<file path="config.mk">
export PLATFORM = asap7
export DESIGN_NAME = phase_sequencer
export DESIGN_NICKNAME = d
export VERILOG_FILES = /design/src/rtl/phase_sequencer.sv
export SDC_FILE = /design/constraint.sdc
export NUM_CORES = 1
export LEC_CHECK = 0
export ABC_AREA = 1
export BUFFER_PORTS_ARGS = -buffer_cell BUFx2_ASAP7_75t_R
export CORE_UTILIZATION = 30
export CORNER = BC
export CTS_CLUSTER_DIAMETER = 50
export DETAILED_ROUTE_END_ITERATION = 16
export PLACE_DENSITY_LB_ADDON = 0.15
export SETUP_SLACK_MARGIN = 40.0
export SLEW_MARGIN = 25
export SYNTH_ARGS = -nofsm -noshare
export SYNTH_HDL_FRONTEND = slang
export SYNTH_SLANG_ARGS = --single-unit
</file>
<file path="constraint.sdc">
# times in ps, capacitances in fF
create_clock -name clk -period 240 [get_ports clk]
set_clock_uncertainty 5 [all_clocks]
set_input_delay 48 -clock clk [delete_from_list [all_inputs] [get_ports clk]]
set_output_delay 48 -clock clk [all_outputs]
set_load 2 [all_outputs]
</file>
<file path="src/rtl/phase_sequencer.sv">
// phase_sequencer: parametrised instruction-phase generator.
//
// Produces a one-hot phase vector and its binary index for an instruction cycle of
// NUM_PHASES phases (phase 0 is fetch). Supports run enable, stall, flush,
// single-step operation and a wrapping count of completed instruction cycles.
//
// Ports:
//   clk          in   system clock, rising edge
//   rst          in   synchronous active-high reset, highest priority
//   en           in   run enable, sampled only between instructions
//   stall        in   hold the current phase
//   flush        in   restart at phase 0 without retiring (overrides stall)
//   step_mode    in   1 = park after every instruction
//   step         in   single-step trigger pulse
//   phase        out  one-hot active phase, zero when not running (registered)
//   phase_idx    out  binary index of active phase, zero when not running (registered)
//   running      out  high in RUN (registered)
//   cycle_done   out  last phase completes this cycle (combinational)
//   retire_count out  completed instruction cycles, wraps silently
module phase_sequencer #(
    parameter int unsigned NUM_PHASES = 3,
    parameter int unsigned IDX_W      = $clog2(NUM_PHASES),
    parameter int unsigned CNT_W      = 8
) (
    input  logic                  clk,
    input  logic                  rst,
    input  logic                  en,
    input  logic                  stall,
    input  logic                  flush,
    input  logic                  step_mode,
    input  logic                  step,
    output logic [NUM_PHASES-1:0] phase,
    output logic [IDX_W-1:0]      phase_idx,
    output logic                  running,
    output logic                  cycle_done,
    output logic [CNT_W-1:0]      retire_count
);

    localparam logic [IDX_W-1:0] LastIdx = IDX_W'(NUM_PHASES - 1);

    typedef enum logic [1:0] {
        StIdle,
        StRun,
        StStepWait
    } state_e;

    state_e                  state_q, state_d;
    logic [IDX_W-1:0]        idx_q, idx_d;
    logic [NUM_PHASES-1:0]   phase_q, phase_d;
    logic                    running_q, running_d;
    logic [CNT_W-1:0]        retire_q, retire_d;

    // Completion is qualified by every input that would keep the last phase from ending.
    assign cycle_done = running_q & (idx_q == LastIdx) & ~stall & ~flush & ~rst;

    always_comb begin
        state_d  = state_q;
        idx_d    = idx_q;
        retire_d = retire_q;

        unique case (state_q)
            StIdle: begin
                if (en && (!step_mode || step)) begin
                    state_d = StRun;
                    idx_d   = '0;
                end
            end
            StRun: begin
                if (flush) begin
                    idx_d = '0;
                end else if (stall) begin
                    idx_d = idx_q;
                end else if (idx_q != LastIdx) begin
                    idx_d = idx_q + IDX_W'(1);
                end else begin
                    // Wrap boundary: the only point where en and step_mode are honoured.
                    retire_d = retire_q + CNT_W'(1);
                    idx_d    = '0;
                    if (step_mode) begin
                        state_d = StStepWait;
                    end else if (!en) begin
                        state_d = StIdle;
                    end
                end
            end
            StStepWait: begin
                if (!en) begin
                    state_d = StIdle;
                end else if (step || !step_mode) begin
                    state_d = StRun;
                    idx_d   = '0;
                end
            end
            default: begin
                state_d = StIdle;
                idx_d   = '0;
            end
        endcase

        running_d = (state_d == StRun);
        if (!running_d) begin
            idx_d = '0;
        end
        phase_d = running_d ? (NUM_PHASES'(1) << idx_d) : '0;
    end

    always_ff @(posedge clk) begin
        if (rst) begin
            state_q   <= StIdle;
            idx_q     <= '0;
            phase_q   <= '0;
            running_q <= 1'b0;
            retire_q  <= '0;
        end else begin
            state_q   <= state_d;
            idx_q     <= idx_d;
            phase_q   <= phase_d;
            running_q <= running_d;
            retire_q  <= retire_d;
        end
    end

    assign phase        = phase_q;
    assign phase_idx    = idx_q;
    assign running      = running_q;
    assign retire_count = retire_q;

endmodule

</file>
==> results.sh, run 1 <==
export IMPL_rows=22
export IMPL_cts_root_buf="BUFx2"
export IMPL_syn_to_final_growth_pct=29.7
export IMPL_slowest_delay_ps=48
export IMPL_max_freq_mhz=5100
export IMPL_dieArea_um2=66.6
export IMPL_drive_gt1_share_pct=41.0
export IMPL_crit_chain="INVx4 > NOR3x2 > AND2x4 > AND3x1 > BUFx3"
export IMPL_drtPass1Iterations=2
export IMPL_grt_pass1_wl_um=290
export IMPL_yosys_warnings=1
export IMPL_globalRouteOverflowTotal=0
export IMPL_track_usage_pct=3.52
export IMPL_drt_iter0_drc=9
export IMPL_die_y_um=8.16
export IMPL_htreeDepth=1
export IMPL_slowest_stage="DFFHQNx2"
export IMPL_fin_nets=125
export IMPL_post_route_drc_count=0
export IMPL_worst_path_max_fanout=2
export IMPL_ir_drop_mv=3.75
export IMPL_layout_setup_ws_ps=44.0
export IMPL_critPathBufInv=2
export IMPL_grt_start_max_net_pins=11
export IMPL_total_power_uw=168
export IMPL_fillers=199
export IMPL_tritoncts="done"
export IMPL_cp_end_kind="output port"
export IMPL_grt_pass1_vias=740
export IMPL_maxCapViolCount=0
export IMPL_worst_slew_pin_slew_ps=39.1
export IMPL_worstPathRequired_ps=187
export IMPL_port_buffers=21
export IMPL_initial_core_util_pct=31.4
export IMPL_yosysSeqAreaShare_pct=38.4
export IMPL_slew_headroom_pct=87.8
export IMPL_power_density_mw_per_mm2=11400
export IMPL_drt_total_wl_um=172
export IMPL_routabilityCongestion=0.493
export IMPL_avgSynthCellArea_um2=0.127
export IMPL_period_needed_ps=196
export IMPL_finalSetupViolCount=0
export IMPL_critPathKind="reg -> out"
export IMPL_final_common_cell="BUFx2"
export IMPL_critical_path_startpoint_type="register"
export IMPL_status="finished clean"
export IMPL_coreArea_um2=36.2
export IMPL_dpl_hpwl_um=149
export IMPL_chipWidth_um=8.16
export IMPL_timing_final_crit_share_pct=81.7
export IMPL_cts_buffers=3
export IMPL_path_clk_slew_ps=21
export IMPL_power_leakage_nw=8.42
export IMPL_hold_viol_final=0
export IMPL_clockBufferDepth=2
export IMPL_syn_area_um2=11.4
export IMPL_hp_class="in -> reg"
export IMPL_ys_ff_latch=15
export IMPL_holdBufCountCts=0
export IMPL_wl_per_cell_um=1.07
export IMPL_clk_latency_ps=31
export IMPL_rsz0062_at_grt="true"
export IMPL_synth_distinct_cells=23
export IMPL_syn_inst=90
export IMPL_final_cell_mix="BUFx2, INVx1, DFFHQNx1"
export IMPL_via_per_inst=4.40
export IMPL_preCtsSetupSlack_ps=56.6
export IMPL_ios=22
export IMPL_ant_nets=0
export IMPL_antenna_cells=0
export IMPL_clock_sinks=15
export IMPL_crit_arrival_ps=143
export IMPL_crit_family="flip-flops"
export IMPL_slew_viol_final=0
export IMPL_routed_via_count=709
export IMPL_setup_tns_ps=0
export IMPL_syn_nets=97
report_power, final:
part,switching (mW),internal [mW]
combinational,0.0100,0.00785
clock,0.0310,0.0223
sequential,0.00120,0.0953
total,0.0422,0.125
flip-flops by register name (all words and copies together), names as in the netlist:
signal	cells
state_q	1
phase	3
phase_idx	2
retire_count	8
running	1
synth_stat cells:
| master | n | area share, % |
|---|---|---|
| OA21x2 | 3 | 2.7 |
| NOR3x2 | 1 | 2.6 |
| NAND2x1 | 9 | 6.9 |
| NAND3x1 | 2 | 2.8 |
| NOR2x1 | 7 | 5.4 |
| NAND2x2 | 1 | 1.3 |
| AND2x4 | 1 | 1.3 |
| AOI21x1 | 1 | 1.0 |
| AND4x1 | 1 | 0.90 |
| AOI211x1 | 2 | 3.1 |
| AND3x1 | 6 | 4.6 |
| INVx1 | 20 | 7.7 |
| INVx2 | 3 | 1.5 |
| AND2x2 | 5 | 3.8 |
| AO21x1 | 1 | 0.77 |
| DFFHQNx1 | 15 | 38 |
| OAI21x1 | 3 | 3.1 |
| BUFx2 | 1 | 0.64 |
| NAND3x2 | 1 | 2.6 |
| NOR3x1 | 3 | 4.2 |
| INVx4 | 1 | 0.77 |
| NOR2x2 | 2 | 2.6 |
| XOR2x2 | 1 | 1.4 |
final cells by class:
cell class	instances	area, µm²	area share (%)
multi-input combinational	50	5.86	39.7
sequential	15	4.39	29.7
tap	44	1.28	8.69
clock buffer	4	0.292	1.97
timing repair buffer	24	1.81	12.2
inverter	24	1.14	7.70
per-stage QoR:
stage	instances	area [µm²]	util [%]	hold slack (ps)
floorplan	90	11.4	-	35.1
global placement	155	14.2	39.2	37.2
detailed placement	155	14.2	39.2	37.3
CTS	161	14.7	40.5	17.9
global route	161	14.8	40.7	18.0
finish	161	14.8	40.7	17.9
routing by layer:
metal | share of wire [%] | GRT usage, % | wire length, µm
M7 | 0 | 0 | 0
M6 | 0 | 0 | 0
M5 | 6.4 | 1.88 | 11
M4 | 5.8 | 1.73 | 10
M3 | 44 | 6.62 | 76
M2 | 42 | 7.19 | 73
timing repair:
action | CTS | global route
setup buffers | 2 | 0
gates resized for setup | 1 | 2
setup endpoints to repair | 1 | 1
hold endpoints to repair | 0 | 0
path summary, 6_finish.rpt:
| check | startpoint | endpoint | slack [ps] | cells after the start |
|---|---|---|---|---|
| max | phase_idx[0] | cycle_done | 44 | 5 |
| min | rst | retire_count[3] | 18 | 2 |
| max reg2reg | phase_idx[0] | retire_count[7] | 73 | 8 |
| min reg2reg | retire_count[3] | retire_count[3] | 37 | 1 |
cells by family (layout without fill, tap and decap cells):
logic type | Yosys count | in the layout | share of synthesized area, %
and+or+nand+nor | 39 | 39 | 38.9
buffers and inverters | 25 | 52 | 10.6
AOI/OAI and AO/OA | 10 | 10 | 10.6
xor gates and xnor gates | 1 | 1 | 1.41
DFF | 15 | 15 | 38.4
Power figures use the tool's default switching activity.
==> run 2, diff against run 1 <==
--- a/config.mk
+++ b/config.mk
@@ -5,7 +5,7 @@
 export SDC_FILE = /design/constraint.sdc
 export NUM_CORES = 1
 export LEC_CHECK = 0
-export ABC_AREA = 1
+export ABC_AREA = 0
 export BUFFER_PORTS_ARGS = -buffer_cell BUFx2_ASAP7_75t_R
 export CORE_UTILIZATION = 30
 export CORNER = BC
==> constraint.sdc (replaced) <==
# times in ps, capacitances in fF
create_clock -name clk -period 180 [get_ports clk]
set_clock_uncertainty 5 [all_clocks]
set_input_delay 36 -clock clk [delete_from_list [all_inputs] [get_ports clk]]
set_output_delay 36 -clock clk [all_outputs]
set_load 2 [all_outputs]
==> results.sh, run 2 <==
export IMPL_status="finished with violations"
export IMPL_async_flop_share_pct=0
export IMPL_crit_arrival_ps=154
export IMPL_yosys_warnings=1
export IMPL_die_y_um=8.46
export IMPL_worst_path_max_fanout=2
export IMPL_drt_iter0_drc=12
export IMPL_crit_chain="INVx3 > OR4x1 > OR3x1 > INVx1 > BUFx3"
export IMPL_wl_m3_um=148
export IMPL_dieArea_um2=71.6
export IMPL_syn_to_final_growth_pct=62.6
export IMPL_drt_total_wl_um=295
export IMPL_synth_top_cell_by_area="DFFHQNx1"
export IMPL_synth_area_leaders="DFFHQNx1, AND3x1, INVx1"
export IMPL_r2r_start="phase_idx[1]"
export IMPL_coreArea_um2=39.9
export IMPL_final_common_cell="BUFx3"
export IMPL_clockBufferDepth=2
export IMPL_maxCapViolCount=0
export IMPL_largest_reg_flops=8
export IMPL_synth_commonest_cells="INVx1, DFFHQNx1, AND3x1"
export IMPL_rows=23
export IMPL_syn_nets=106
export IMPL_power_density_mw_per_mm2=13300
export IMPL_cts_buffers=3
export IMPL_ys_flop_type="DFFHQNx1"
export IMPL_routabilityCongestion=0.491
export IMPL_routed_via_count=1106
export IMPL_slew_headroom_pct=86.0
export IMPL_rsz0062_at_grt="true"
export IMPL_htreeDepth=1
export IMPL_power_leakage_nw=16.0
export IMPL_slowest_stage="DFFHQNx2"
export IMPL_chipWidth_um=8.46
export IMPL_worst_slew_pin_slew_ps=44.8
export IMPL_final_cell_mix="BUFx3, INVx1, BUFx2"
export IMPL_utilization_pct=51.1
export IMPL_synth_distinct_cells=28
export IMPL_dpl_hpwl_um=210
export IMPL_timing_final_crit_share_pct=108
export IMPL_clk_latency_ps=32
export IMPL_layout_setup_ws_ps=-14.9
export IMPL_critPathBufInv=3
export IMPL_holdCritStartpoint="step_mode"
export IMPL_fillers=227
export IMPL_cp_end_kind="output port"
export IMPL_ant_nets=0
export IMPL_path_clk_slew_ps=22
export IMPL_slew_viol_final=0
export IMPL_clock_sinks=15
export IMPL_syn_inst=99
export IMPL_violations="negative setup slack"
export IMPL_cts_root_buf="BUFx2"
export IMPL_critical_path_startpoint_type="register"
export IMPL_drive_gt1_share_pct=62.9
export IMPL_worstPathRequired_ps=139
export IMPL_synth_top_area_share_pct=34.9
export IMPL_crit_family="simple AND/OR/NAND/NOR gates"
export IMPL_grt_pass1_vias=1105
export IMPL_crit_start="phase_idx[0]"
export IMPL_track_usage_pct=5.32
export IMPL_fin_nets=167
export IMPL_yosysSeqAreaShare_pct=34.9
export IMPL_ir_drop_mv=3.39
export IMPL_grt_start_max_net_pins=10
export IMPL_via_per_inst=5.40
export IMPL_syn_area_um2=12.5
export IMPL_wl_m2_um=118
export IMPL_max_freq_mhz=5130
export IMPL_post_route_drc_count=0
export IMPL_grt_pass1_wl_um=472
export IMPL_critPathKind="reg -> out"
export IMPL_hp_class="in -> reg"
export IMPL_maxUsedRoutingLayer="M5"
export IMPL_globalRouteOverflowTotal=0
export IMPL_port_buffers=21
export IMPL_initial_core_util_pct=31.4
export IMPL_ys_ff_latch=15
export IMPL_slowest_delay_ps=48
export IMPL_synth_most_common_cell="INVx1"
export IMPL_setup_tns_ps=-14.9
export IMPL_antenna_cells=0
export IMPL_drtPass1Iterations=2
export IMPL_finalSetupViolCount=1
export IMPL_route_m4_wl_um=19
export IMPL_avgSynthCellArea_um2=0.127
export IMPL_ios=22
export IMPL_hold_viol_final=0
export IMPL_tritoncts="done"
export IMPL_period_needed_ps=195
export IMPL_wl_per_cell_um=1.44
==> run 2: cell types whose count changed in the layout (fill, tap and decap cells not counted), sizes merged, moves of 4 or more <==
cell / before / now
NOR2: 9 / 5
BUF: 28 / 65
AND2: 6 / 2
NAND2: 10 / 1
OR3: 0 / 5
AO21: 1 / 6
AND3: 6 / 13
==> run 2: cells by family (layout without fill, tap and decap cells) <==
family	Yosys count	after routing	share of synthesized area, %
AO/OA/AOI/OAI	17	17	18.7
AND/OR/NAND/NOR	39	39	31.2
buffers and inverters	27	87	14.0
flip-flops	15	15	34.9
XOR/XNOR	1	1	1.28
==> run 2: what timing repair did <==
action                     in CTS  in global routing
setup endpoints to repair      26                 27
pin swaps                      12                 10
resized for setup              36                  3
hold buffers                    0                  0
setup buffers                  26                  5
==> run 2: cell type report <==
class | count | area [µm²] | share of cell area [%]
Timing Repair Buffer | 61 | 5.85 | 28.7
Tap cell | 46 | 1.34 | 6.58
Multi-Input combinational cell | 57 | 7.09 | 34.8
Clock buffer | 4 | 0.452 | 2.22
Sequential cell | 15 | 4.43 | 21.7
Inverter | 22 | 1.22 | 6.01
==> run 2: path summary, 6_finish.rpt <==
check	to	slack [ps]	depth (start not counted)
max	cycle_done	-15	5
min	state_q[1]	10	2
max reg2reg	retire_count[5]	2	6
min reg2reg	retire_count[7]	59	3
==> run 2: stage by stage <==
stage	instances	hold WS, ps	instance area (µm²)	setup WS, ps	total power, mW
after global routing	205	8.15	20.4	-20.9	0.277
final	205	10.1	20.4	-14.9	0.271
after CTS	200	9.40	19.8	-15.7	0.272
after detailed placement	170	45.3	16.1	5.68	0.165
after floorplan	99	31.9	13.1	12.3	0.155
after global placement	170	45.5	16.1	6.90	0.165
==> run 2: power breakdown <==
part	switching, mW	internal, mW	total, mW
clock network	0.0433	0.0599	0.103
logic	0.0183	0.0215	0.0398
registers	0.000932	0.127	0.128
total	0.0625	0.209	0.271
==> run 2: layer usage <==
metal | GRT usage, % | vias to the layer above
M7 | 0 | -
M5 | 1.64 | 0
M4 | 2.10 | 12
M6 | 0 | 0
M1 | - | 464
M2 | 10.9 | 588
M3 | 11.2 | 42
==> run 3, diff against run 2 <==
--- a/config.mk
+++ b/config.mk
@@ -12,7 +12,6 @@
 export CTS_CLUSTER_DIAMETER = 50
 export DETAILED_ROUTE_END_ITERATION = 16
 export PLACE_DENSITY_LB_ADDON = 0.15
-export SETUP_SLACK_MARGIN = 40.0
 export SLEW_MARGIN = 25
 export SYNTH_ARGS = -nofsm -noshare
 export SYNTH_HDL_FRONTEND = slang
==> results.sh, run 3 (same netlist as run 2, synthesis figures left out) <==
export IMPL_sw_frac_of_total_pct=25.7
export IMPL_reg2regPathDepth=6
export IMPL_slew_headroom_pct=84.1
export IMPL_grt_start_max_net_pins=10
export IMPL_drt_iter0_drc=5
export IMPL_drive_gt1_share_pct=45.0
export IMPL_slowest_stage="DFFHQNx1"
export IMPL_cts_buffers=3
export IMPL_maxCapViolCount=0
export IMPL_grt_pass1_vias=937
export IMPL_wl_m2_um=101
export IMPL_ir_drop_mv=3.41
export IMPL_finalSetupViolCount=1
export IMPL_period_needed_ps=197
export IMPL_rrSetupSlack_ps=4
export IMPL_fin_area_um2=16.2
export IMPL_ant_nets=0
export IMPL_worst_path_max_fanout=3
export IMPL_p_seq_share_pct=55.7
export IMPL_ios=22
export IMPL_htreeDepth=1
export IMPL_internal_power_uw=171
export IMPL_clockPowerShare_pct=31.3
export IMPL_critical_path_startpoint_type="register"
export IMPL_power_density_mw_per_mm2=14200
export IMPL_post_route_drc_count=0
export IMPL_drtPass1Iterations=3
export IMPL_path_clk_slew_ps=21
export IMPL_combPwrFrac_pct=13.0
export IMPL_cp_end_kind="output port"
export IMPL_slew_viol_final=0
export IMPL_hp_class="in -> reg"
export IMPL_crit_arrival_ps=156
export IMPL_track_usage_pct=4.57
export IMPL_post_dp_cell_area_um2=15.7
export IMPL_routed_via_count=979
export IMPL_crit_chain="INVx2 > OR4x1 > OR3x1 > INVx1 > BUFx3"
export IMPL_clk_latency_ps=32
export IMPL_fillers=208
export IMPL_holdCritStartpoint="step_mode"
export IMPL_final_common_cell="BUFx2"
export IMPL_clock_sinks=15
export IMPL_wl_per_cell_um=1.42
export IMPL_slowest_delay_ps=48
export IMPL_largest_reg_flops=8
export IMPL_port_buffers=21
export IMPL_worstHoldEndpoint="state_q[1]"
export IMPL_setup_tns_ps=-17.2
export IMPL_rsz0062_at_grt="true"
export IMPL_syn_to_final_growth_pct=29.5
export IMPL_grt_pass1_wl_um=401
export IMPL_total_power_uw=231
export IMPL_clockBufferDepth=2
export IMPL_coreArea_um2=39.9
export IMPL_worstPathRequired_ps=139
export IMPL_drt_total_wl_um=251
export IMPL_holdBufCountCts=0
export IMPL_max_freq_mhz=5070
export IMPL_fin_nets=139
export IMPL_initial_core_util_pct=31.4
export IMPL_routabilityCongestion=0.495
export IMPL_regToRegEndpoint="retire_count[5]"
export IMPL_layout_setup_ws_ps=-17.2
export IMPL_r2r_start="phase_idx[1]"
export IMPL_p_switching_uw=59.3
export IMPL_tritoncts="done"
export IMPL_cts_root_buf="BUFx2"
export IMPL_status="finished with violations"
export IMPL_hold_depth=2
export IMPL_antenna_cells=0
export IMPL_timing_final_crit_share_pct=110
export IMPL_die_y_um=8.46
export IMPL_route_m4_wl_um=20
export IMPL_rows=23
export IMPL_hold_viol_final=0
export IMPL_globalRouteOverflowTotal=0
export IMPL_dpl_hpwl_um=197
export IMPL_wl_m3_um=115
export IMPL_dieArea_um2=71.6
export IMPL_worst_slew_pin_slew_ps=50.7
export IMPL_preCtsSetupSlack_ps=1.14
export IMPL_final_cell_mix="BUFx2, INVx1, DFFHQNx1"
export IMPL_via_per_inst=5.53
export IMPL_power_leakage_nw=10.3
export IMPL_chipWidth_um=8.46
export IMPL_violations="negative setup slack"
export IMPL_critPathKind="reg -> out"
-- run 3: cell types whose count changed in the layout (fill, tap and decap cells not counted), sizes merged --
cell,before,now
BUF,65,37
-- run 3: timing repair --
| item | CTS | global route |
|---|---|---|
| resized for setup | 2 | 0 |
| setup buffers | 1 | 2 |
| endpoints found under the setup margin | 1 | 3 |
| pin swaps | 0 | 1 |
-- run 3: final cells by class --
| type | count | area (µm²) | share of cell area (%) |
|---|---|---|---|
| well taps | 46 | 1.34 | 8.26 |
| multi-input cells | 57 | 6.43 | 39.6 |
| clock buffers | 4 | 0.292 | 1.80 |
| flip-flops and latches | 15 | 4.37 | 26.9 |
| repair buffers | 33 | 2.65 | 16.3 |
| inverters | 22 | 1.15 | 7.09 |
-- run 3: critical path, delay by kind of cell (launching register included) --
kind                   cells  cell delay (ps)
DFF                        1               48
buffers and inverters      3               28
and+or+nand+nor            2               48
-- run 3: power by group through the flow --
stage | combinational (mW) | clock, mW | sequential [mW]
floorplan | 0.0198 | 0 | 0.134
global placement | 0.0298 | 0 | 0.134
detailed placement | 0.0297 | 0 | 0.134
CTS | 0.0298 | 0.0723 | 0.129
global route | 0.0313 | 0.0752 | 0.129
finish | 0.0301 | 0.0721 | 0.129
-- run 3: how the worst max path moves through the flow --
stage / to / startpoint / slack [ps]
detailed placement: retire_count[5] / stall / 1
finish: cycle_done / phase_idx[0] / -17
global placement: retire_count[5] / stall / 3
CTS: cycle_done / phase_idx[0] / -21
global route: cycle_done / phase_idx[0] / -23
floorplan: cycle_done / phase_idx[0] / 6
-- run 3: metrics by stage --
step | util (%) | hold WS, ps | cells
floorplan | - | 30.5 | 99
global placement | 39.2 | 44.3 | 170
detailed placement | 39.2 | 44.1 | 170
CTS | 40.3 | 7.20 | 175
global route | 40.7 | 6.59 | 177
finish | 40.7 | 7.22 | 177
-- run 3: routing by layer --
| metal | vias to the layer above | GRT usage (%) | share of wire, % |
|---|---|---|---|
| M1 | 408 | - | - |
| M2 | 514 | 9.12 | 40 |
| M3 | 43 | 8.99 | 46 |
| M4 | 14 | 2.16 | 8.0 |
| M5 | 0 | 2.21 | 5.2 |
| M6 | 0 | 0 | 0 |
| M7 | - | 0 | 0 |
